This design was run with a modified .lib file in place of the original IHP SG13G2 PDK's. Gate delays, capacitances and power were changed (see the excerpt below), so these are not the results of the original IHP SG13G2. The PDK's .lef, .gds and wire RC files are unchanged.

--- src/rtl/fifo_wr_arbiter_pkg.sv ---
// Shared types and helpers for the FIFO write-port round-robin arbiter.
package fifo_arb_pkg;

  typedef enum logic [1:0] {
    IDLE  = 2'd0,
    GRANT = 2'd1
  } arb_state_t;

  typedef struct packed {
    logic       found;
    logic [2:0] idx;
  } rr_pick_t;

  // Behavioural round-robin pick over up to 8 requesters, starting after 'last'.
  function automatic rr_pick_t rr_pick(input logic [7:0] req, input logic [2:0] last,
                                       input int unsigned num_req);
    rr_pick_t    r;
    int unsigned k;
    r = '0;
    for (int unsigned i = 1; i <= num_req; i++) begin
      k = (32'(last) + i) % num_req;
      if (!r.found && req[k]) begin
        r.found = 1'b1;
        r.idx   = 3'(k);
      end
    end
    return r;
  endfunction

endpackage

--- src/rtl/fifo_wr_arbiter_if.sv ---
// Producer-side handshake and FIFO write-port bundle; master is the arbiter side.
interface fifo_wr_arbiter_if #(
  parameter int unsigned NUM_REQ    = 4,
  parameter int unsigned DATA_WIDTH = 16
);
  logic [NUM_REQ-1:0]            req_valid;
  logic [NUM_REQ*DATA_WIDTH-1:0] req_data;
  logic [NUM_REQ-1:0]            req_ready;
  logic                          fifo_wr_en;
  logic [DATA_WIDTH-1:0]         fifo_wr_data;
  logic                          fifo_full;

  modport master (
    input  req_valid, req_data, fifo_full,
    output req_ready, fifo_wr_en, fifo_wr_data
  );

  modport slave (
    output req_valid, req_data, fifo_full,
    input  req_ready, fifo_wr_en, fifo_wr_data
  );
endinterface

--- src/rtl/fifo_wr_arbiter_rr_priority_picker.sv ---
// Combinational round-robin picker: rotate so last+1 is bit 0, take lowest set bit, un-rotate.
module rr_priority_picker
  import fifo_arb_pkg::*;
#(
  parameter  int unsigned NUM_REQ = 4,
  localparam int unsigned IDX_W   = $clog2(NUM_REQ)
) (
  input  logic [NUM_REQ-1:0] req,
  input  logic [IDX_W-1:0]   last,
  output logic               found,
  output logic [IDX_W-1:0]   idx
);

  logic [NUM_REQ-1:0] rot;
  int unsigned        start;
  int unsigned        k;
  int unsigned        pos;

  always_comb begin
    start = 32'(last) + 1;
    if (start >= NUM_REQ) start = start - NUM_REQ;

    rot = '0;
    k   = 0;
    for (int unsigned i = 0; i < NUM_REQ; i++) begin
      k = i + start;
      if (k >= NUM_REQ) k = k - NUM_REQ;
      rot[i] = req[k];
    end

    found = |rot;
    pos   = 0;
    for (int unsigned i = NUM_REQ; i > 0; i--) begin
      if (rot[i-1]) pos = i - 1;
    end

    pos = pos + start;
    if (pos >= NUM_REQ) pos = pos - NUM_REQ;
    idx = IDX_W'(pos);
  end

endmodule

--- src/rtl/fifo_wr_arbiter.sv ---
// Round-robin arbiter sharing the FIFO write port among NUM_REQ producers in bounded bursts.
module fifo_wr_arbiter
  import fifo_arb_pkg::*;
#(
  parameter  int unsigned NUM_REQ    = 4,
  parameter  int unsigned DATA_WIDTH = 16,
  parameter  int unsigned MAX_BURST  = 4,
  localparam int unsigned IDX_W      = $clog2(NUM_REQ)
) (
  input  logic               clk,
  input  logic               rst_n,
  fifo_wr_arbiter_if.master  bus,
  output logic [IDX_W-1:0]   grant_id,
  output logic               busy
);

  arb_state_t       state, state_nxt;
  logic [3:0]       beat_cnt;
  logic [IDX_W-1:0] last_grant;
  logic             pick_found;
  logic [IDX_W-1:0] pick_idx;
  logic             xfer;
  logic             rel;

  rr_priority_picker #(.NUM_REQ(NUM_REQ)) u_picker (
    .req   (bus.req_valid),
    .last  (last_grant),
    .found (pick_found),
    .idx   (pick_idx)
  );

  always_ff @(posedge clk or negedge rst_n) begin
    if (!rst_n) begin
      state      <= IDLE;
      grant_id   <= '0;
      beat_cnt   <= '0;
      last_grant <= IDX_W'(NUM_REQ - 1);
    end else begin
      state <= state_nxt;
      case (state)
        IDLE: begin
          if (pick_found) begin
            grant_id <= pick_idx;
            beat_cnt <= '0;
          end
        end
        GRANT: begin
          if (rel) begin
            last_grant <= grant_id;
            beat_cnt   <= '0;
          end else if (xfer) begin
            beat_cnt <= beat_cnt + 4'd1;
          end
        end
        default: ;
      endcase
    end
  end

  // Release on a dropped valid never coincides with a transfer, so full only freezes the burst.
  always_comb begin
    xfer      = 1'b0;
    rel       = 1'b0;
    state_nxt = state;
    case (state)
      IDLE: begin
        if (pick_found) state_nxt = GRANT;
      end
      GRANT: begin
        xfer = bus.req_valid[grant_id] & ~bus.fifo_full;
        rel  = ~bus.req_valid[grant_id] | (xfer & (beat_cnt == 4'(MAX_BURST - 1)));
        if (rel) state_nxt = IDLE;
      end
      default: state_nxt = IDLE;
    endcase
  end

  always_comb begin
    bus.req_ready           = '0;
    bus.req_ready[grant_id] = xfer;
    bus.fifo_wr_en          = xfer;
    bus.fifo_wr_data        = '0;
    busy                    = (state == GRANT);
    if (state == GRANT)
      bus.fifo_wr_data = bus.req_data[32'(grant_id) * DATA_WIDTH +: DATA_WIDTH];
  end

endmodule

--- src/flat_wrapper.sv ---
// flat-port wrapper written by rule: the top's interface ports become plain ports
module fifo_wr_arbiter_flat import fifo_arb_pkg::*;
#(
  parameter  int unsigned NUM_REQ    = 4,
  parameter  int unsigned DATA_WIDTH = 16,
  parameter  int unsigned MAX_BURST  = 4,
  localparam int unsigned IDX_W      = $clog2(NUM_REQ)
)
  (clk, rst_n, grant_id, busy, bus_req_valid, bus_req_data, bus_fifo_full, bus_req_ready, bus_fifo_wr_en, bus_fifo_wr_data);
  fifo_wr_arbiter_if #(.NUM_REQ(NUM_REQ), .DATA_WIDTH(DATA_WIDTH)) bus_i ();
  input  logic clk;
  input  logic rst_n;
  output logic [IDX_W-1:0] grant_id;
  output logic busy;
  input wire logic [$bits(bus_i.req_valid)-1:0] bus_req_valid;
  input wire logic [$bits(bus_i.req_data)-1:0] bus_req_data;
  input wire logic [$bits(bus_i.fifo_full)-1:0] bus_fifo_full;
  output wire logic [$bits(bus_i.req_ready)-1:0] bus_req_ready;
  output wire logic [$bits(bus_i.fifo_wr_en)-1:0] bus_fifo_wr_en;
  output wire logic [$bits(bus_i.fifo_wr_data)-1:0] bus_fifo_wr_data;
  assign bus_i.req_valid = bus_req_valid;
  assign bus_i.req_data = bus_req_data;
  assign bus_i.fifo_full = bus_fifo_full;
  assign bus_req_ready = bus_i.req_ready;
  assign bus_fifo_wr_en = bus_i.fifo_wr_en;
  assign bus_fifo_wr_data = bus_i.fifo_wr_data;
  fifo_wr_arbiter #(.NUM_REQ(NUM_REQ), .DATA_WIDTH(DATA_WIDTH), .MAX_BURST(MAX_BURST)) u_core (.clk(clk), .rst_n(rst_n), .bus(bus_i), .grant_id(grant_id), .busy(busy));
endmodule
--- config.mk ---
export PLATFORM = ihp-sg13g2
export DESIGN_NAME = fifo_wr_arbiter_flat
export DESIGN_NICKNAME = d
export VERILOG_FILES = /design/src/rtl/fifo_wr_arbiter_pkg.sv /design/src/rtl/fifo_wr_arbiter_if.sv /design/src/rtl/fifo_wr_arbiter_rr_priority_picker.sv /design/src/rtl/fifo_wr_arbiter.sv /design/src/flat_wrapper.sv
export SDC_FILE = /design/constraint.sdc
export NUM_CORES = 1
export LEC_CHECK = 0
export BUFFER_PORTS_ARGS = -buffer_cell sg13g2_buf_2
export CAP_MARGIN = 20
export CORE_MARGIN = 20
export CORE_UTILIZATION = 32
export DETAILED_ROUTE_END_ITERATION = 7
export GPL_TIMING_DRIVEN = 0
export HOLD_SLACK_MARGIN = 0.08
export LIB_FILES = /design/modified/sg13g2_stdcell_typ_1p20V_25C.lib
export PLACE_DENSITY = 0.68
export REMOVE_ABC_BUFFERS = 1
export SETUP_SLACK_MARGIN = 0.1
export SLEW_MARGIN = 30
export SYNTH_ARGS = -nofsm -noshare
export SYNTH_HDL_FRONTEND = slang
export SYNTH_SLANG_ARGS = --single-unit
--- constraint.sdc ---
create_clock -name clk -period 0.8 [get_ports clk]
set_input_delay 0.12 -clock clk [delete_from_list [all_inputs] [get_ports clk]]
set_output_delay 0.12 -clock clk [all_outputs]
set_load 0.02 [all_outputs]
--- ihp-sg13g2_excerpts/config.mk ---
# From ihp-sg13g2/config.mk (excerpt)
# A value set with ?= is a default, which the design's own settings replace.
export DONT_USE_CELLS += \
sg13g2_lgcp_1 \
sg13g2_sighold \
sg13g2_slgcp_1 \
sg13g2_dfrbp_2
export IO_PLACER_V ?= Metal2
export IO_PLACER_H ?= Metal3
export CORE_MARGIN ?= 17.5
export PLACE_DENSITY ?= 0.65
export MIN_ROUTING_LAYER    ?= Metal2
export MAX_ROUTING_LAYER    ?= Metal5
--- ihp-sg13g2_excerpts/tech.lef ---
# From ihp-sg13g2/lef/sg13g2_tech.lef (excerpt)
LAYER Metal1
  TYPE ROUTING ;
  DIRECTION HORIZONTAL ;
  PITCH 0.42 ;
  WIDTH 0.16 ;
END Metal1
LAYER Metal2
  TYPE ROUTING ;
  DIRECTION VERTICAL ;
  PITCH 0.48 ;
  WIDTH 0.20 ;
END Metal2
LAYER Metal3
  TYPE ROUTING ;
  DIRECTION HORIZONTAL ;
  PITCH 0.42 ;
  WIDTH 0.20 ;
END Metal3
LAYER Metal4
  TYPE ROUTING ;
  DIRECTION VERTICAL ;
  PITCH 0.48 ;
  WIDTH 0.20 ;
END Metal4
LAYER Metal5
  TYPE ROUTING ;
  DIRECTION HORIZONTAL ;
  PITCH 0.42 ;
  WIDTH 0.20 ;
END Metal5
# From ihp-sg13g2/lef/sg13g2_stdcell.lef (excerpt)
SITE CoreSite
  CLASS CORE ;
  SIZE 0.48 BY 3.78 ;
END CoreSite
--- ihp-sg13g2_excerpts/setRC.tcl ---
# From ihp-sg13g2/setRC.tcl (excerpt)
# Resistance in kohm and capacitance in pF, per um of wire. Final timing uses extracted values instead.
set_layer_rc -layer Metal2 -resistance 2.53519E-03 -capacitance 1.69121E-04
set_layer_rc -layer Metal3 -resistance 1.54329E-03 -capacitance 1.82832E-04
set_layer_rc -layer Metal4 -resistance 6.31424E-04 -capacitance 1.66454E-04
set_layer_rc -layer Metal5 -resistance 6.84051E-04 -capacitance 8.57431E-05
set_wire_rc -signal -resistance 2.07259E-03 -capacitance 1.73072E-04
set_wire_rc -clock -resistance 2.48603E-03 -capacitance 1.44812E-04
--- ihp-sg13g2_excerpts/modified/cells.lib ---
/* modified .lib (not the original values) */
/* An excerpt, not the whole library; the values are the modified ones that the flow read. It holds,
   for a selection of cell families, the type with the most instances after synthesis (run 1). Some
   cells of the worst setup path after synthesis (run 1) are included. Delay tables are given for
   some arcs of that path, cut to the rows and columns near its slews and loads. Where several
   tables fit an arc's edges, the slowest sets its delay; tables that set no delay on this path are
   left out. The other tables are samples, cut to their first index points. Other cells, attributes
   and tables are omitted. */
/* /design/modified/sg13g2_stdcell_typ_1p20V_25C.lib (modified) */
library (sg13g2_stdcell_typ_1p20V_25C) {
  delay_model : table_lookup;
  capacitive_load_unit (1,pf);
  leakage_power_unit : "1pW";
  time_unit : "1ns";
  voltage_unit : "1V";
  nom_voltage : 1.2;
  power_lut_template (POWER_7x7ds1) {
    variable_1 : input_transition_time;
    variable_2 : total_output_net_capacitance;
  }
  lu_table_template (TIMING_DELAY_7x7ds1) {
    variable_1 : input_net_transition;
    variable_2 : total_output_net_capacitance;
  }
  power_lut_template (passive_POWER_7x1ds1) {
    variable_1 : input_transition_time;
  }
  cell (sg13g2_a21o_1) {
    area : 12.7008;
    cell_leakage_power : 156.713;
    pin (X) {
      direction : "output";
      function : "((A1*A2)+B1)";
    }
    pin (A1) {
      direction : "input";
      capacitance : 0.00282628;
    }
    pin (A2) {
      direction : "input";
      capacitance : 0.00291963;
    }
    pin (B1) {
      direction : "input";
      capacitance : 0.0027369;
    }
  }
  cell (sg13g2_a22oi_1) {
    area : 10.8486;
    pin (Y) {
      direction : "output";
      function : "!((A1*A2)+(B1*B2))";
      timing () {
        related_pin : "B2";
        timing_sense : negative_unate;
        timing_type : combinational;
        when : "(A1 * !A2)";
        cell_fall (TIMING_DELAY_7x7ds1) {
          index_1 ("0.0186, 0.0966, 0.174");
          index_2 ("0.001, 0.0234, 0.039");
          values ( \
            "0.0352948, 0.131078, 0.196388", \
            "0.0610473, 0.173827, 0.239843", \
            "0.0756624, 0.210658, 0.280854" \
          );
        }
      }
    }
    pin (A1) {
      direction : "input";
      capacitance : 0.00322775;
    }
    pin (A2) {
      direction : "input";
      capacitance : 0.00321952;
    }
    pin (B1) {
      direction : "input";
      capacitance : 0.00315938;
    }
    pin (B2) {
      direction : "input";
      capacitance : 0.00313601;
    }
  }
  cell (sg13g2_and2_1) {
    area : 9.072;
    cell_leakage_power : 246.322;
    pin (X) {
      direction : "output";
      function : "(A*B)";
      timing () {
        related_pin : "A";
        timing_sense : positive_unate;
        timing_type : combinational;
        cell_rise (TIMING_DELAY_7x7ds1) {
          index_1 ("0.0186, 0.0966");
          index_2 ("0.001, 0.0234, 0.039");
          values ( \
            "0.0583418, 0.118872, 0.157331", \
            "0.0866687, 0.148056, 0.186447" \
          );
        }
      }
      internal_power () {
        related_pin : "B";
        rise_power (POWER_7x7ds1) {
          index_1 ("0.0186, 0.0966");
          index_2 ("0.001, 0.0234");
          values ( \
            "0.00723111, 0.00760355", \
            "0.00700298, 0.00733637" \
          );
        }
      }
    }
    pin (A) {
      direction : "input";
      capacitance : 0.00300022;
    }
    pin (B) {
      direction : "input";
      capacitance : 0.00299262;
    }
  }
  cell (sg13g2_buf_1) {
    area : 7.2576;
    cell_leakage_power : 133.484;
    pin (X) {
      direction : "output";
      function : "A";
    }
    pin (A) {
      direction : "input";
      capacitance : 0.00215022;
    }
  }
  cell (sg13g2_buf_8) {
    area : 23.5872;
    pin (X) {
      direction : "output";
      function : "A";
      timing () {
        related_pin : "A";
        timing_sense : positive_unate;
        timing_type : combinational;
        cell_rise (TIMING_DELAY_7x7ds1) {
          index_1 ("0.0966, 0.174, 0.3294");
          index_2 ("0.001, 0.1872");
          values ( \
            "0.0665117, 0.119063", \
            "0.083976, 0.137922", \
            "0.109229, 0.166344" \
          );
        }
      }
    }
    pin (A) {
      direction : "input";
      capacitance : 0.00813749;
    }
  }
  cell (sg13g2_dfrbpq_1) {
    area : 48.9888;
    cell_leakage_power : 622.83;
    pin (Q) {
      direction : "output";
      function : "IQ";
      timing () {
        related_pin : "CLK";
        timing_sense : non_unate;
        timing_type : rising_edge;
        cell_rise (TIMING_DELAY_7x7ds1) {
          index_1 ("0.0186, 0.0966");
          index_2 ("0.0234, 0.039");
          values ( \
            "0.186107, 0.222492", \
            "0.21815, 0.254633" \
          );
        }
      }
    }
    pin (CLK) {
      direction : "input";
      capacitance : 0.00329592;
      internal_power () {
        rise_power (passive_POWER_7x1ds1) {
          index_1 ("0.0186, 0.0966");
          values ( \
            "0.00994212, 0.00959445" \
          );
        }
      }
    }
    pin (D) {
      direction : "input";
      capacitance : 0.00168935;
    }
    pin (RESET_B) {
      direction : "input";
      capacitance : 0.00605313;
    }
    ff (IQ,IQN) {
      clear : "RESET_B'";
      clocked_on : "CLK";
      next_state : "D";
    }
  }
  cell (sg13g2_inv_1) {
    area : 5.4432;
    cell_leakage_power : 65.5233;
    pin (Y) {
      direction : "output";
      function : "!(A)";
      timing () {
        related_pin : "A";
        timing_sense : negative_unate;
        timing_type : combinational;
        cell_rise (TIMING_DELAY_7x7ds1) {
          index_1 ("0.0186, 0.0966");
          index_2 ("0.001, 0.0234");
          values ( \
            "0.0119275, 0.0492402", \
            "0.0231034, 0.0738798" \
          );
        }
      }
    }
    pin (A) {
      direction : "input";
      capacitance : 0.00321154;
    }
  }
  cell (sg13g2_mux2_1) {
    area : 18.144;
    pin (X) {
      direction : "output";
      function : "(!S*A0)+(S*A1)";
      timing () {
        related_pin : "A0";
        timing_sense : positive_unate;
        timing_type : combinational;
        cell_rise (TIMING_DELAY_7x7ds1) {
          index_1 ("0.0966, 0.174, 0.3294");
          index_2 ("0.001, 0.0234");
          values ( \
            "0.0642493, 0.104057", \
            "0.0778078, 0.118117", \
            "0.0973759, 0.138489" \
          );
        }
      }
    }
    pin (A0) {
      direction : "input";
      capacitance : 0.00361472;
    }
    pin (A1) {
      direction : "input";
      capacitance : 0.00374999;
    }
    pin (S) {
      direction : "input";
      capacitance : 0.0065654;
    }
  }
  cell (sg13g2_mux4_1) {
    area : 38.1024;
    cell_leakage_power : 446.376;
    pin (X) {
      direction : "output";
      function : "(A0*(!S0*!S1))+(A1*(S0*!S1))+(A2*(!S0*S1))+(A3*(S0*S1))";
      internal_power () {
        related_pin : "S1";
        rise_power (POWER_7x7ds1) {
          index_1 ("0.0186, 0.0966");
          index_2 ("0.001, 0.0234, 0.039");
          values ( \
            "0.0107085, 0.0111394, 0.0112052", \
            "0.011131, 0.0116529, 0.0116871" \
          );
        }
      }
    }
    pin (A0) {
      direction : "input";
      capacitance : 0.00361712;
    }
    pin (A1) {
      direction : "input";
      capacitance : 0.00358766;
    }
    pin (A2) {
      direction : "input";
      capacitance : 0.00361537;
    }
    pin (A3) {
      direction : "input";
      capacitance : 0.00369565;
    }
    pin (S0) {
      direction : "input";
      capacitance : 0.0107234;
    }
    pin (S1) {
      direction : "input";
      capacitance : 0.00652346;
    }
  }
  cell (sg13g2_nand2_1) {
    area : 7.2576;
    cell_leakage_power : 116.994;
    pin (Y) {
      direction : "output";
      function : "!(A*B)";
      timing () {
        related_pin : "A";
        timing_sense : negative_unate;
        timing_type : combinational;
        cell_rise (TIMING_DELAY_7x7ds1) {
          index_1 ("0.0186, 0.0966, 0.174");
          index_2 ("0.001, 0.0234, 0.039");
          values ( \
            "0.0231724, 0.0885975, 0.132698", \
            "0.0445797, 0.132103, 0.177777", \
            "0.0552629, 0.166574, 0.217703" \
          );
        }
      }
    }
    pin (A) {
      direction : "input";
      capacitance : 0.00383829;
    }
    pin (B) {
      direction : "input";
      capacitance : 0.0039609;
    }
  }
  cell (sg13g2_nor2_1) {
    area : 7.2576;
    cell_leakage_power : 72.1434;
    pin (Y) {
      direction : "output";
      function : "!(A+B)";
      timing () {
        related_pin : "B";
        timing_sense : negative_unate;
        timing_type : combinational;
        cell_rise (TIMING_DELAY_7x7ds1) {
          index_1 ("0.0186, 0.0966, 0.174");
          index_2 ("0.001, 0.0234, 0.039");
          values ( \
            "0.0357981, 0.169563, 0.260557", \
            "0.0589015, 0.20522, 0.296315", \
            "0.0713809, 0.238813, 0.331208" \
          );
        }
      }
    }
    pin (A) {
      direction : "input";
      capacitance : 0.00367922;
    }
    pin (B) {
      direction : "input";
      capacitance : 0.00353206;
    }
  }
  cell (sg13g2_o21ai_1) {
    area : 9.072;
    cell_leakage_power : 238.083;
    pin (Y) {
      direction : "output";
      function : "!((A1+A2)*B1)";
      timing () {
        related_pin : "A1";
        timing_sense : negative_unate;
        timing_type : combinational;
        cell_rise (TIMING_DELAY_7x7ds1) {
          index_1 ("0.0186, 0.0966");
          index_2 ("0.001, 0.0234");
          values ( \
            "0.0554784, 0.18561", \
            "0.0791391, 0.212507" \
          );
        }
      }
    }
    pin (A1) {
      direction : "input";
      capacitance : 0.00431558;
    }
    pin (A2) {
      direction : "input";
      capacitance : 0.00427597;
    }
    pin (B1) {
      direction : "input";
      capacitance : 0.00410833;
    }
  }
  cell (sg13g2_or2_1) {
    area : 9.072;
    cell_leakage_power : 212.556;
    pin (X) {
      direction : "output";
      function : "(A+B)";
      timing () {
        related_pin : "A";
        timing_sense : positive_unate;
        timing_type : combinational;
        cell_rise (TIMING_DELAY_7x7ds1) {
          index_1 ("0.0186, 0.0966, 0.174");
          index_2 ("0.001, 0.0234");
          values ( \
            "0.0377657, 0.0819685", \
            "0.0626654, 0.107219", \
            "0.078723, 0.123859" \
          );
        }
      }
    }
    pin (A) {
      direction : "input";
      capacitance : 0.00234531;
    }
    pin (B) {
      direction : "input";
      capacitance : 0.00218226;
    }
  }
  cell (sg13g2_xnor2_1) {
    area : 14.5152;
    cell_leakage_power : 235.668;
    pin (Y) {
      direction : "output";
      function : "!(A^B)";
      timing () {
        related_pin : "A";
        timing_sense : non_unate;
        timing_type : combinational;
        cell_rise (TIMING_DELAY_7x7ds1) {
          index_1 ("0.0186, 0.0966, 0.174");
          index_2 ("0.001, 0.0234");
          values ( \
            "0.0359014, 0.123034", \
            "0.0540789, 0.144265", \
            "0.0653712, 0.162602" \
          );
        }
      }
    }
    pin (A) {
      direction : "input";
      capacitance : 0.0075332;
    }
    pin (B) {
      direction : "input";
      capacitance : 0.00681834;
    }
  }
}
Results with the modified .lib:
== Word-level counts from Yosys, hierarchy flattened ==
Index checks and enable logic that the tools add are counted.
Storage, ports and cells
  flip-flop bits (word level): 10
  bits in latches: 0
  memory bits (writable): 0
  bits in read-only memories: 0
  bits of input ports: 71
  output and inout port bits: 24
  memories kept: 0
Operators by class
  $add $sub $neg: 12
  multipliers: 0
  div/mod/pow operators: 0
  order comparisons: 12
  equal/unequal tests: 5
  shifts and indexed selects: 1
  mux-type cells: 32
  bitwise logic cells: 6
  reductions and logical operators: 8
Operators by type and width (number)
  two-way mux 32 bit: 8
  greater-or-equal comparator 32 x 3 -> 1 bit (second input constant): 6
  subtractor 32 x 3 -> 32 bit (second input constant): 5
  < comparator 32 x 3 -> 1 bit (second input constant): 4
  adder 2 x 32 -> 32 bit (first input constant): 2
  variable part select 64 x 7 -> 16 bit: 1
  adder 1 x 32 -> 32 bit (first input constant): 1
  adder 32 bit: 1
  two-way mux 16 bit: 1
  two-way mux 4 bit: 3
  binary-select mux 1 bit (select 2 bit): 5
  two-way mux 1 bit: 8
  two-way mux 2 bit: 4
  one-hot mux 4 bit (2 select lines): 1
  AND reduction 2 bit: 3
  adder 4 x 1 -> 4 bit (second input constant): 1
  bitwise AND 4 bit: 1
  == test 4 x 2 -> 1 bit (second input constant): 1
  inequality test 2 x 1 -> 1 bit (second input constant): 2
  one-hot mux 2 bit (2 select lines): 1
  OR reduction 4 bit: 1
  adder 2 x 1 -> 3 bit (second input constant): 1
  < comparator 2 x 3 -> 1 bit (second input constant): 1
  inequality test 3 x 1 -> 1 bit (second input constant): 1
  other kinds (11): 13

== Depth between registers and ports, before layout ==
Gate-level depths: netlist (run 1).
  word-level depth: 15
  gate-level depth with buffers: 6

== By module ==
From an unflattened synthesis (run 1), not the netlist that was laid out.
Unflattened totals
  cell total of the unflattened synthesis: 117
  area total of the unflattened synthesis: 1959.5 µm²
By module, submodules not included
  fifo_wr_arbiter: times used 1, cells each 100, area an instance 1794.4 µm², sequential area each 440.9 µm²
  rr_priority_picker: times used 1, cells each 17, area an instance 165.1 µm², sequential area each 0.0 µm²

== Worst setup path before layout (run 1) ==
Ideal clock, no wire load.
  path type: register to register
  start point: register u_core.grant_id[0]
  end point: register u_core.beat_cnt[0]
  arrival: 780 ps
  slack: -76 ps
  cell stages (with the launch flop): 7
  path buffers: 2
  clock period less this slack: 876 ps
  cell sequence: dfrbpq_1 buf_8 and2_1 a22oi_1 buf_4 nor2_1 mux2_1
On the way
  elaborated cells on any way between the ends: 12
RTL lines
  start: declaration: line fifo_wr_arbiter.sv:13  | output logic [IDX_W-1:0] grant_id,
  start signal: assignment: line fifo_wr_arbiter.sv:43  | grant_id <= pick_idx;
  binary-select mux 1 bit (select 2 bit): line fifo_wr_arbiter.sv:70  | xfer = bus.req_valid[grant_id] & ~bus.fifo_full;
  two-way mux 1 bit (not written as such): line fifo_wr_arbiter.sv:70
  bitwise AND 1 bit: line fifo_wr_arbiter.sv:70
  two-way mux 1 bit: line fifo_wr_arbiter.sv:65  | case (state)
  named net bus_fifo_wr_en: line flat_wrapper.sv:19  | output wire logic [$bits(bus_i.fifo_wr_en)-1:0] bus_fifo_wr_en;
  inequality test 3 x 1 -> 1 bit (no source line)
  AND reduction 3 bit (no source line)
  end signal: assignment: line fifo_wr_arbiter.sv:52  | beat_cnt <= beat_cnt + 4'd1;
  end: declaration: line fifo_wr_arbiter.sv:18  | logic [3:0] beat_cnt;
The timed path passes the listed nets, and every way through them passes these cells. The select of a mux whose other input is x is not followed.
A chain may end at the register's enable or synchronous reset.

== Worst setup path after layout (run 1) ==
  start point: register u_core.state[0]
  end point: output port bus_fifo_wr_en
On the way
  longest elaborated chain between the ends: 2
Ends and longest elaborated chain
  start: declaration: line fifo_wr_arbiter.sv:17  | arb_state_t state, state_nxt;
  start signal: assignment: line fifo_wr_arbiter.sv:39  | state <= state_nxt;
  == test 2 x 1 -> 1 bit: line fifo_wr_arbiter.sv:65
  two-way mux 1 bit: line fifo_wr_arbiter.sv:65
  end: declaration: line flat_wrapper.sv:19
No other way between the ends.

== The excerpt's cells in the synthesized netlist (run 1) ==
Cells by type
  and2_1: number 18, total area 163.3 µm²
  mux4_1: number 16, total area 609.6 µm²
  o21ai_1: number 11, total area 99.8 µm²
  dfrbpq_1: number 9, total area 440.9 µm²
  nand2_1: number 8, total area 58.1 µm²
  inv_1: number 8, total area 43.5 µm²
  nor2_1: number 6, total area 43.5 µm²
  mux2_1: number 5, total area 90.7 µm²
  buf_1: number 4, total area 29.0 µm²
  a21o_1: number 3, total area 38.1 µm²
  buf_8: number 1, total area 23.6 µm²
  xnor2_1: number 1, total area 14.5 µm²
  a22oi_1: number 1, total area 10.8 µm²
  or2_1: number 1, total area 9.1 µm²
  types not in the excerpt (13): number 26, total area 279.4 µm²
  all cells: number 118, total area 1954.1 µm²

== Cell delays on the worst setup path before layout (run 1) ==
Ideal clock, no wire load.
Start of the path
  path type: register to register
  launch clock arrival: 0.0000 ns
Arcs
  dfrbpq_1: timing arc CLK -> Q, edges rise -> rise, input slew 0.0000 ns, output load 0.0319 pF, arc delay 0.1983 ns, output arrival 0.1983 ns
  buf_8: timing arc A -> X, edges rise -> rise, input slew 0.1152 ns, output load 0.1078 pF, arc delay 0.1010 ns, output arrival 0.2993 ns
  and2_1: timing arc A -> X, edges rise -> rise, input slew 0.0487 ns, output load 0.0101 pF, arc delay 0.0940 ns, output arrival 0.3933 ns
  a22oi_1: timing arc B2 -> Y, edges rise -> fall, input slew 0.0480 ns, output load 0.0034 pF, arc delay 0.0558 ns, output arrival 0.4491 ns
  buf_4: timing arc A -> X, edges fall -> fall, input slew 0.0571 ns, output load 0.0300 pF, arc delay 0.0718 ns, output arrival 0.5210 ns
  nor2_1: timing arc B -> Y, edges fall -> rise, input slew 0.0274 ns, output load 0.0237 pF, arc delay 0.1752 ns, output arrival 0.6961 ns
  mux2_1: timing arc A0 -> X, edges rise -> rise, input slew 0.2116 ns, output load 0.0017 pF, arc delay 0.0838 ns, output arrival 0.7799 ns
End of the path
  arrival: 0.7799 ns
  data required time: 0.7038 ns
  slack: -0.0760 ns

Results with the modified .lib:
==> results of run 1 <==
-- per-layer routing --
layer   vias to the layer above  global-route usage (%)  routed length (um)
Metal5                        -                       0                   0
Metal4                        0                       0                 216
Metal3                       44                    9.51                2810
Metal2                      666                    20.1                5060
Metal1                      723                       -                   -
-- area by class of cell --
| type | count | share of cell area (%) |
|---|---|---|
| multi-input combinational | 92 | 39.0 |
| inverter | 8 | 1.17 |
| clock buffer | 4 | 1.56 |
| timing repair buffer | 140 | 46.1 |
| sequential | 9 | 12.1 |
-- worst reg2reg max path: stages (launching register included) --
cell and delay, ps:
sg13g2_dfrbpq_2 170, sg13g2_buf_8 50, sg13g2_nor2b_2 130, sg13g2_a22oi_1 120
sg13g2_buf_1 70, sg13g2_buf_8 60, sg13g2_buf_1 40, sg13g2_a21o_1 100
sg13g2_o21ai_1 40
-- cells by family after synthesis --
kind of cell              Yosys count  synth area share, %
and+or+nand+nor                    52                 24.5
muxes                              21                 35.8
AOI/OAI and AO/OA                  18                 9.28
buffers and inverters              17                 7.06
DFF                                 9                 22.6
xor gates and xnor gates            1                0.743
-- final timing paths --
path | from | endpoint | slack (ps) | depth (start not counted)
max in group asynchronous | rst_n | u_core.grant_id[0]$_DFFE_PN0P_ | 430 | 2
min reg2reg | u_core.last_grant[0]$_DFFE_PN1P_ | u_core.last_grant[0]$_DFFE_PN1P_ | 270 | 1
max reg2reg | u_core.state[0]$_DFFE_PN0P_ | u_core.beat_cnt[2]$_DFFE_PN0P_ | -100 | 8
min in group clk | bus_req_valid[0] | u_core.grant_id[1]$_DFFE_PN0P_ | 240 | 4
max | u_core.state[0]$_DFFE_PN0P_ | bus_fifo_wr_en | -140 | 6
min | rst_n | u_core.state[0]$_DFFE_PN0P_ | 130 | 1
-- state kept, by name (all words and copies together) (netlist names) --
name	flops
u_core.beat_cnt	4
u_core.grant_id	2
u_core.last_grant	2
u_core.state	1
-- placed cells by master, fill, tap and decap left out, drive strengths merged, types with 2 or more instances in the layout --
| cell | count |
|---|---|
| buf | 144 |
| and2 | 18 |
| mux4 | 16 |
| o21ai | 11 |
| dfrbpq | 9 |
| inv | 8 |
| nand2 | 8 |
| nor2 | 6 |
| mux2 | 5 |
| nand2b | 4 |
| nor2b | 4 |
| nor3 | 4 |
| nor4 | 3 |
| a21o | 3 |
| nand3b | 2 |
| a21oi | 2 |
-- what timing repair did --
action	4_1_cts	5_1_grt
resized for setup	49	39
hold endpoints to repair	0	0
cloned	0	0
pin swaps	8	13
setup buffers	20	15
setup endpoints to repair	30	30
-- power by group through the flow --
stage,clock [W],combinational [W],sequential [W]
floorplan,0,0.00219,0.00121
global placement,0,0.00287,0.00129
detailed placement,0,0.00331,0.000831
CTS,0.000287,0.00419,0.000854
global route,0.000327,0.00521,0.000877
finish,0.000291,0.00500,0.000869
-- per-stage QoR --
stage / hold WS (ps) / TNS (ps) / area [um^2] / instances / setup WS, ps
3_5_place_dp: 255 / -8080 / 2790 / 214 / -624
4_1_cts: 133 / -810 / 3350 / 238 / -81.6
3_3_place_gp: 255 / -15640 / 2710 / 203 / -859
5_1_grt: 122 / -2390 / 3730 / 253 / -190
6_report: 131 / -1330 / 3730 / 253 / -138
2_1_floorplan: 201 / -11980 / 1860 / 109 / -738
==> PnR_summary.wiki, run 1 <==
{| class="wikitable"
! Metric !! Value
|-
| Hold crit path type || in -> async
|-
| Crit path capture type || output pin
|-
| CTS sink cnt || 9
|-
| Drt pass-1 iters || 4
|-
| Sequential cell area || 452 um^2
|-
| Power density normalized to cell area || 1650 mW/mm^2
|-
| Max H-tree Level || 1
|-
| Clk pwr share || 4.7%
|-
| Count of hold buffers inserted by post-cts repair || 0
|-
| Result of the run || complete, but fails checks
|-
| Half-perimeter wire length after detailed placement || 5720 um
|-
| Most frequently used cell type in the post-synthesis netlist || sg13g2_and2_1
|-
| Final worst-path cycle share || 117%
|-
| Synth-to-layout area growth || 90.8%
|-
| Core box area || 0.00558 mm^2
|-
| Top cell family by delay on the critical path || buffers and inverters
|-
| Internal Power || 0.00404 W
|-
| Count of boundary I/O pins || 95
|-
| Transition time at the pin with the least slew margin || 201 ps
|-
| Largest area contributor in the synthesized netlist || sg13g2_mux4_1
|-
| Routed wire length || 8090 um
|-
| CP max stage cell || sg13g2_dfrbpq_2
|-
| CP Cell Sequence || buf_8 > nor2b_2 > a22oi_1 > buf_2 > nor2_2 > buf_2
|-
| Minimum clock period after layout || 938 ps
|-
| Clock tree from TritonCTS || built
|-
| Fraction of the yosys area taken by sequential cells || 22.6%
|-
| Count of final setup violators || 28
|-
| Filler cell count || 262
|-
| Worst-path fanout max || 3
|-
| Combined area of all synthesized cells || 0.00195 mm^2
|-
| N_diodes || 0
|-
| Synth cell types || 27
|-
| Number of tap cells inserted || 0
|-
| Setup Crit Path Kind || reg -> out
|-
| Max Buffers Root-to-Sink || 2
|-
| Largest cells by area after synthesis || sg13g2_mux4_1 (31%), sg13g2_dfrbpq_1 (23%), sg13g2_and2_1 (8.4%)
|-
| Maximum number of pins on one net before global-route repair || 9
|-
| Final nets || 325
|-
| Biggest cell delay along the critical path || 170 ps
|-
| Power share of the sequential group || 14.1%
|-
| Root Buffer || sg13g2_buf_4
|-
| Arrival time of data at the critical path endpoint || 820 ps
|-
| Final standard cell utilization of the core || 66.8%
|-
| Number of vias in the routed layout || 1,433
|-
| Worst vdd rail ir drop || 35,000 uV
|-
| Vertical die dimension || 118 um
|-
| First-pass GRT wire length || 10,600 um
|-
| Rows || 19
|-
| Post-Syn Area per Cell || 16.6 um^2
|-
| Worst Clk Skew || 1.82 ps
|-
| DRC Markers || 0
|-
| Final global-route overflow total || 0
|-
| Placer congestion estimate || 0.573
|-
| Iteration-0 DRC count of the detailed router || 140
|-
| Unrepaired setup endpoints after global routing || yes
|-
| Required arrival time at the worst endpoint || 680 ps
|-
| Clock buffer count from CTS || 3
|-
| Number of register bits inferred by synthesis || 9
|-
| Ratio of routed vias to standard cells || 5.66
|-
| Number of antenna violations at the first check in global routing || 0
|-
| Fraction of power consumed by combinational cells || 81.2%
|-
| Multi-input gate area || 0.00146 mm^2
|-
| Clock Pin Slew Worst Setup and Hold Paths || 30 ps
|-
| Switching part of the total power || 34.4%
|-
| Synthesized instance count || 118
|-
| Effective utilization at floorplan || 35.0%
|-
| Tightest slew margin relative to the limit || 92.0%
|-
| Achievable frequency || 1070 MHz
|-
| Kind of start point of the critical path || flip-flop
|-
| Vias in the first global route || 1,408
|-
| Die footprint || 0.0140 mm^2
|-
| Total net switching power || 0.00212 W
|-
| Fin. max-slew vios || 0
|-
| Post-detailed-route wirelength per cell || 32.0 um
|-
| Number of max-cap violations || 0
|-
| Total design power || 0.00616 W
|-
| Leakage || 187 nW
|-
| Buffering stage count on the worst path with inverters included || 3
|-
| Pins over their fanout limit || 0
|-
| Leading cell types by count after synthesis || sg13g2_and2_1 (18), sg13g2_mux4_1 (16), sg13g2_o21ai_1 (11)
|-
| Most frequent CP cell || sg13g2_buf_2
|-
| All-layer global routing usage || 7.04%
|-
| Final Hold Viols || 0
|-
| Number of synthesis warnings || 1
|-
| Primary flip-flop cell chosen by synthesis mapping || sg13g2_dfrbpq_1
|-
| Antenna Violating Nets Remaining || 0
|-
| Share of the synthesized area in the top cell type || 31.2%
|-
| Minimum setup slack in the final design || -138 ps
|-
| Clock latency at the later pin of the worst-skew pair || 120 ps
|-
| Violated checks || setup timing
|-
| Horiz. Die Dim || 118 um
|-
| Number of buffer cells added on primary ports || 94
|-
| Ratio of cells with drive above 1 in the final layout || 59.7%
|}
No activity file was read; power rests on OpenSTA's default activity.
==> run 2: changes to the inputs <==
--- a/config.mk
+++ b/config.mk
@@ -7,13 +7,16 @@
 export LEC_CHECK = 0
 export BUFFER_PORTS_ARGS = -buffer_cell sg13g2_buf_2
 export CAP_MARGIN = 20
+export CELL_PAD_IN_SITES_DETAIL_PLACEMENT = 1
+export CELL_PAD_IN_SITES_GLOBAL_PLACEMENT = 1
+export CORE_ASPECT_RATIO = 0.6
 export CORE_MARGIN = 20
-export CORE_UTILIZATION = 32
+export CORE_UTILIZATION = 28
 export DETAILED_ROUTE_END_ITERATION = 7
 export GPL_TIMING_DRIVEN = 0
 export HOLD_SLACK_MARGIN = 0.08
 export LIB_FILES = /design/modified/sg13g2_stdcell_typ_1p20V_25C.lib
-export PLACE_DENSITY = 0.68
+export PLACE_DENSITY = 0.8
 export REMOVE_ABC_BUFFERS = 1
 export SETUP_SLACK_MARGIN = 0.1
 export SLEW_MARGIN = 30
Results with the modified .lib:
==> run 2 against run 1 <==
Clock skew is 2.1 ps higher. Cell area is 2.4% lower. Highest routed layer unchanged. Setup slack worse by 1.9 ps. The run still ends with setup timing unresolved. Global-route usage is 0.84 points lower. Utilization is 11 points lower. Routed wire length is 0.45% lower. Critical path type unchanged.
==> PnR_summary.wiki, run 2 (synthesized netlist as in run 1, its figures left out) <==
{| class="wikitable"
! Metric !! Value
|-
| Vertical die dimension || 105 um
|-
| Number of max-cap violations || 0
|-
| Number of buffer cells added on primary ports || 94
|-
| Achievable frequency || 1060 MHz
|-
| Top cell family by delay on the critical path || simple AND/OR/NAND/NOR gates
|-
| Biggest cell delay along the critical path || 160 ps
|-
| Iteration-0 DRC count of the detailed router || 63
|-
| Rows || 16
|-
| Worst-path fanout max || 3
|-
| Power density normalized to cell area || 1630 mW/mm^2
|-
| Unrepaired setup endpoints after global routing || yes
|-
| Violated checks || setup timing
|-
| Most frequent cells in the layout || sg13g2_buf_2 (98), sg13g2_mux4_1 (16), sg13g2_and2_1 (15), sg13g2_buf_1 (14), sg13g2_buf_8 (13)
|-
| Max H-tree Level || 1
|-
| Drt pass-1 iters || 4
|-
| Max Buffers Root-to-Sink || 2
|-
| Result of the run || complete, but fails checks
|-
| Post-route worst hold slack || 134 ps
|-
| Tightest slew margin relative to the limit || 91.4%
|-
| Count of boundary I/O pins || 95
|-
| Clock Pin Slew Worst Setup and Hold Paths || 30 ps
|-
| Worst Clk Skew || 3.89 ps
|-
| First-pass GRT wire length || 10,700 um
|-
| Startpoint of the most critical setup path || u_core.state[0]$_DFFE_PN0P_
|-
| Root Buffer || sg13g2_buf_4
|-
| Clock latency at the later pin of the worst-skew pair || 120 ps
|-
| Antenna Violating Nets Remaining || 0
|-
| Number of antenna violations at the first check in global routing || 0
|-
| CP Cell Sequence || buf_8 > buf_16 > nor2b_2 > buf_2 > nand2_2 > nor3_2 > buf_2
|-
| Most common library cell in the layout ignoring fill and taps || sg13g2_buf_2
|-
| Minimum clock period after layout || 940 ps
|-
| Register containing the most flip-flops in the final layout || u_core.beat_cnt
|-
| Most frequent CP cell || sg13g2_buf_2
|-
| Pins over their fanout limit || 0
|-
| Effective utilization at floorplan || 30.1%
|-
| Post-detailed-route wirelength per cell || 32.6 um
|-
| Routed wire length || 8050 um
|-
| Aggregate negative setup slack || -937 ps
|-
| Minimum setup slack after placement || -458 ps
|-
| Half-perimeter wire length after detailed placement || 6020 um
|-
| N_diodes || 0
|-
| Synth-to-layout area growth || 86.3%
|-
| Final worst-path cycle share || 118%
|-
| Worst vdd rail ir drop || 14,700 uV
|-
| Number of vias in the routed layout || 1,405
|-
| Fin. max-slew vios || 0
|-
| Vias in the first global route || 1,475
|-
| Required arrival time at the worst endpoint || 680 ps
|-
| Hold crit path type || in -> async
|-
| Leakage || 224 nW
|-
| Minimum setup slack in the final design || -140 ps
|-
| Buffering stage count on the worst path with inverters included || 4
|-
| Kind of start point of the critical path || flip-flop
|-
| Placer congestion estimate || 0.590
|-
| Filler cell count || 445
|-
| DRC Markers || 0
|-
| Count of hold buffers inserted by post-cts repair || 0
|-
| CTS sink cnt || 9
|-
| Number of tap cells inserted || 0
|-
| Final global-route overflow total || 0
|-
| Final Hold Viols || 0
|-
| Crit path capture type || output pin
|-
| Biggest regs || u_core.beat_cnt x4, u_core.grant_id x2, u_core.last_grant x2
|-
| Maximum number of pins on one net before global-route repair || 9
|-
| Worst flop-to-flop path startpoint || u_core.state[0]$_DFFE_PN0P_
|-
| CP max stage cell || sg13g2_dfrbpq_2
|-
| Final nets || 319
|-
| Placed instance count || 214
|-
| Transition time at the pin with the least slew margin || 215 ps
|-
| Horiz. Die Dim || 148 um
|-
| Clock buffer count from CTS || 3
|-
| Ratio of routed vias to standard cells || 5.69
|-
| Core box area || 0.00650 mm^2
|-
| Clock tree from TritonCTS || built
|-
| Arrival time of data at the critical path endpoint || 820 ps
|-
| Count of final setup violators || 22
|-
| Die footprint || 0.0155 mm^2
|-
| Ratio of cells with drive above 1 in the final layout || 59.9%
|-
| Flip-flop count of the largest register, all copies and words added || 4
|-
| Setup Crit Path Kind || reg -> out
|-
| All-layer global routing usage || 6.20%
|-
| Cell Count, Final, Fillers Out || 247
|}
[run 2: final cells by class]
cell class | count | area [um^2] | share of cell area, %
repair buffers | 134 | 1640 | 45.2
inverters | 8 | 43.5 | 1.20
multi-input cells | 92 | 1440 | 39.7
flip-flops and latches | 9 | 450 | 12.4
clock buffers | 4 | 58.1 | 1.60
[run 2: routing by layer]
metal   wire (um)  share of wire, %  vias up  global-route usage [%]
Metal5          0                 0        -                       0
Metal4         64              0.80        0                       0
Metal3       3560                44       16                    10.2
Metal1          -                 -      713                       -
Metal2       4420                55      676                    15.4
[run 2: report_power, final]
part | switching [W] | total, W | internal [W]
Sequential | 0.000117 | 0.000879 | 0.000762
Combinational | 0.00179 | 0.00476 | 0.00298
Clock | 0.000122 | 0.000285 | 0.000163
Total | 0.00202 | 0.00592 | 0.00390
[run 2: metrics by stage]
stage               total power, W  cell area [um^2]  util, %
detailed placement         0.00417              2790     42.9
finish                     0.00592              3640     56.0
global route               0.00621              3640     56.0
CTS                        0.00540              3400     52.2
global placement           0.00420              2710     41.7
floorplan                  0.00340              1860        -
[run 2: path summary, 6_finish.rpt]
| kind | cells past startpoint | end | slack (ps) |
|---|---|---|---|
| max in group asynchronous | 2 | u_core.last_grant[1]$_DFFE_PN1P_ | 440 |
| worst min register to register | 1 | u_core.beat_cnt[0]$_DFFE_PN0P_ | 270 |
| worst max register to register | 10 | u_core.beat_cnt[2]$_DFFE_PN0P_ | -90 |
| worst max-delay path | 7 | bus_req_ready[0] | -140 |
| min in group clk | 4 | u_core.grant_id[1]$_DFFE_PN0P_ | 250 |
| worst min-delay path | 1 | u_core.state[0]$_DFFE_PN0P_ | 130 |
[run 2: what timing repair did]
| item | CTS | global route |
|---|---|---|
| hold endpoints to repair | 0 | 0 |
| setup buffers | 20 | 9 |
| setup endpoints to repair | 33 | 31 |
| pin swaps | 10 | 13 |
| gates resized for setup | 63 | 20 |
==> run 3: changes to the inputs <==
--- a/config.mk
+++ b/config.mk
@@ -5,18 +5,19 @@
 export SDC_FILE = /design/constraint.sdc
 export NUM_CORES = 1
 export LEC_CHECK = 0
+export ABC_AREA = 1
 export BUFFER_PORTS_ARGS = -buffer_cell sg13g2_buf_2
 export CAP_MARGIN = 20
 export CELL_PAD_IN_SITES_DETAIL_PLACEMENT = 1
 export CELL_PAD_IN_SITES_GLOBAL_PLACEMENT = 1
 export CORE_ASPECT_RATIO = 0.6
 export CORE_MARGIN = 20
-export CORE_UTILIZATION = 28
+export CORE_UTILIZATION = 27
 export DETAILED_ROUTE_END_ITERATION = 7
 export GPL_TIMING_DRIVEN = 0
 export HOLD_SLACK_MARGIN = 0.08
 export LIB_FILES = /design/modified/sg13g2_stdcell_typ_1p20V_25C.lib
-export PLACE_DENSITY = 0.8
+export PLACE_DENSITY = 0.81
 export REMOVE_ABC_BUFFERS = 1
 export SETUP_SLACK_MARGIN = 0.1
 export SLEW_MARGIN = 30
Results with the modified .lib:
==> run 3 against run 2 <==
The run still ends with setup timing unresolved. First-iteration DRC count increased by 33%. Area after synthesis is 7.1% higher. Largest cell class unchanged. Non-clock buffer count grew 30. Power rose by 15%. Die area rose by 7.4%.
==> PnR_summary.wiki, run 3 <==
{| class="wikitable"
! Metric !! Value
|-
| Number of antenna violations at the first check in global routing || 0
|-
| Vias in the first global route || 1,873
|-
| CTS sink cnt || 9
|-
| Area after detailed placement || 0.00295 mm^2
|-
| Fin. max-slew vios || 0
|-
| Internal Power || 0.00383 W
|-
| Aggregate negative setup slack || -9860 ps
|-
| Clk pwr share || 4.2%
|-
| Routed wire length || 9770 um
|-
| Placer congestion estimate || 0.572
|-
| Max Buffers Root-to-Sink || 2
|-
| Clock Pin Slew Worst Setup and Hold Paths || 30 ps
|-
| Layout Cell Area excl Fill || 0.00404 mm^2
|-
| RR Endpoint || u_core.beat_cnt[1]$_DFFE_PN0P_
|-
| Effective utilization at floorplan || 28.8%
|-
| Pins over their fanout limit || 0
|-
| Drt pass-1 iters || 4
|-
| DRC Markers || 0
|-
| Minimum clock period after layout || 1270 ps
|-
| Top cell family by delay on the critical path || buffers and inverters
|-
| Primary flip-flop cell chosen by synthesis mapping || sg13g2_dfrbpq_1
|-
| Largest area contributor in the synthesized netlist || sg13g2_dfrbpq_1
|-
| Switching part of the total power || 43.8%
|-
| Total design power || 0.00681 W
|-
| Filler cell count || 556
|-
| Number of synthesis warnings || 1
|-
| Post-Syn Area per Cell || 11.3 um^2
|-
| Power density normalized to cell area || 1680 mW/mm^2
|-
| Result of the run || complete, but fails checks
|-
| Number of buffer cells added on primary ports || 94
|-
| Leakage || 239 nW
|-
| Register containing the most flip-flops in the final layout || u_core.beat_cnt
|-
| CP max stage cell || sg13g2_dfrbpq_2
|-
| Post-detailed-route wirelength per cell || 28.3 um
|-
| Biggest regs || u_core.beat_cnt x4, u_core.grant_id x2, u_core.last_grant x2
|-
| Most common library cell in the layout ignoring fill and taps || sg13g2_buf_2
|-
| Worst vdd rail ir drop || 23,600 uV
|-
| Final global-route overflow total || 0
|-
| Total net switching power || 0.00299 W
|-
| Kind of start point of the critical path || flip-flop
|-
| Fraction of the yosys area taken by sequential cells || 21.1%
|-
| Number of max-cap violations || 0
|-
| Power share of the sequential group || 14.3%
|-
| Synth cell types || 20
|-
| Synthesized instance count || 185
|-
| Horiz. Die Dim || 154 um
|-
| Final Hold Viols || 0
|-
| Crit path capture type || output pin
|-
| Count of boundary I/O pins || 95
|-
| Required arrival time at the worst endpoint || 680 ps
|-
| Worst Clk Skew || 0.516 ps
|-
| N_diodes || 0
|-
| Achievable frequency || 786 MHz
|-
| Root Buffer || sg13g2_buf_4
|-
| Tightest slew margin relative to the limit || 91.3%
|-
| Half-perimeter wire length after detailed placement || 6990 um
|-
| All-layer global routing usage || 7.29%
|-
| Clock tree from TritonCTS || built
|-
| Biggest cell delay along the critical path || 170 ps
|-
| Slack of the worst reg-to-reg path || -460 ps
|-
| Max H-tree Level || 1
|-
| Die footprint || 0.0166 mm^2
|-
| Combined area of all synthesized cells || 0.00209 mm^2
|-
| Most frequent cells in the layout || sg13g2_buf_2 (100), sg13g2_buf_1 (38), sg13g2_inv_1 (34), sg13g2_nor2_1 (23), sg13g2_nand2_2 (22)
|-
| Worst path depth || 14
|-
| Core box area || 0.00728 mm^2
|-
| Worst-path fanout max || 8
|-
| Leading cell types by count after synthesis || sg13g2_inv_1 (37), sg13g2_nand2_1 (29), sg13g2_nor2_1 (27)
|-
| Most frequent CP cell || sg13g2_buf_8
|-
| Unrepaired setup endpoints after global routing || yes
|-
| Rows || 17
|-
| Final nets || 417
|-
| Violated checks || setup timing
|-
| Fraction of power consumed by combinational cells || 81.5%
|-
| Final worst-path cycle share || 159%
|-
| Vertical die dimension || 108 um
|-
| Count of final setup violators || 30
|-
| Transition time at the pin with the least slew margin || 217 ps
|-
| Number of tap cells inserted || 0
|-
| Arrival time of data at the critical path endpoint || 1150 ps
|-
| Setup Crit Path Kind || reg -> out
|-
| Iteration-0 DRC count of the detailed router || 84
|-
| Clock latency at the later pin of the worst-skew pair || 120 ps
|-
| Most frequently used cell type in the post-synthesis netlist || sg13g2_inv_1
|-
| CP Cell Sequence || inv_2 > nand2_2 > buf_4 > buf_8 > buf_8 > o21ai_1 > nor2_2 > nor2_1 > inv_1 > nor2_2 > buf_2 > nand2b_1 > inv_1 > buf_8
|-
| Number of register bits inferred by synthesis || 9
|-
| Clock buffer count from CTS || 3
|-
| Maximum number of pins on one net before global-route repair || 9
|-
| Flip-flop count of the largest register, all copies and words added || 4
|-
| Worst flop-to-flop path startpoint || u_core.grant_id[0]$_DFFE_PN0P_
|-
| Number of cells traversed by the worst register-to-register path || 18
|-
| Buffering stage count on the worst path with inverters included || 8
|-
| Ratio of routed vias to standard cells || 5.25
|-
| Share of the synthesized area in the top cell type || 21.1%
|-
| First-pass GRT wire length || 13,700 um
|-
| Antenna Violating Nets Remaining || 0
|-
| Ratio of cells with drive above 1 in the final layout || 47.8%
|-
| Minimum setup slack in the final design || -472 ps
|-
| Number of vias in the routed layout || 1,810
|-
| Largest cells by area after synthesis || sg13g2_dfrbpq_1 (21%), sg13g2_mux2_1 (13%), sg13g2_a221oi_1 (11%)
|-
| Hold crit path type || in -> async
|-
| Synth-to-layout area growth || 93.2%
|}
## run 3: worst max path at each step
stage / startpoint / to
after floorplan: u_core.grant_id[1]$_DFFE_PN0P_ / bus_req_ready[2]
after global placement: u_core.grant_id[1]$_DFFE_PN0P_ / bus_req_ready[0]
after detailed placement: u_core.grant_id[0]$_DFFE_PN0P_ / u_core.last_grant[1]$_DFFE_PN1P_
after CTS: u_core.grant_id[0]$_DFFE_PN0P_ / bus_req_ready[2]
after global routing: u_core.grant_id[0]$_DFFE_PN0P_ / bus_req_ready[2]
final: u_core.grant_id[0]$_DFFE_PN0P_ / bus_req_ready[2]
## run 3: cell families after synthesis
| group | synth area share, % |
|---|---|
| buf+inv | 14.0 |
| xor+xnor | 4.16 |
| flops | 21.1 |
| mux | 13.0 |
| simple gates | 26.3 |
| compound gates | 21.5 |
## run 3: what timing repair did
item / in CTS / in global routing
setup buffers: 39 / 18
setup endpoints to repair: 30 / 30
hold buffers: 0 / 0
pin swaps: 14 / 20
resized for setup: 60 / 38
## run 3: layout make-up
cell class                 count  area (um^2)  share of cell area (%)
sequential                     9          445                    11.0
inverter                      37          207                    5.11
clock buffer                   4         58.1                    1.44
timing repair buffer         164         1890                    46.7
multi-input combinational    131         1450                    35.8
## run 3: per-stage QoR
stage / hold WS, ps / setup WS [ps] / util, % / std cells
finish: 131 / -472 / 55.6 / 345
global route: 125 / -539 / 55.6 / 345
detailed placement: 250 / -655 / 40.5 / 284
global placement: 253 / -603 / 39.2 / 271
floorplan: 201 / -446 / - / 177
CTS: 126 / -393 / 50.1 / 327
## run 3: worst reg2reg max path, delay by kind of cell, from the launching register on
family / cells / stage delay (ps)
multiplexers: 1 / 60
AND/OR/NAND/NOR: 4 / 260
AO/OA/AOI/OAI: 1 / 100
buffers and inverters: 12 / 560
flip-flops: 1 / 170
## run 3: power groups by stage
stage | clock (W) | sequential, W | combinational [W]
after floorplan | 0 | 0.00102 | 0.00236
after global placement | 0 | 0.00102 | 0.00330
after detailed placement | 0 | 0.000982 | 0.00359
after CTS | 0.000292 | 0.000983 | 0.00471
after global routing | 0.000316 | 0.000994 | 0.00599
final | 0.000286 | 0.000977 | 0.00555
## run 3: metal layers
| layer | track usage, % | routed length [um] | vias up |
|---|---|---|---|
| Metal1 | - | - | 937 |
| Metal2 | 19.1 | 5480 | 826 |
| Metal3 | 11.0 | 3980 | 47 |
| Metal4 | 0 | 314 | 0 |
| Metal5 | 0 | 0 | - |
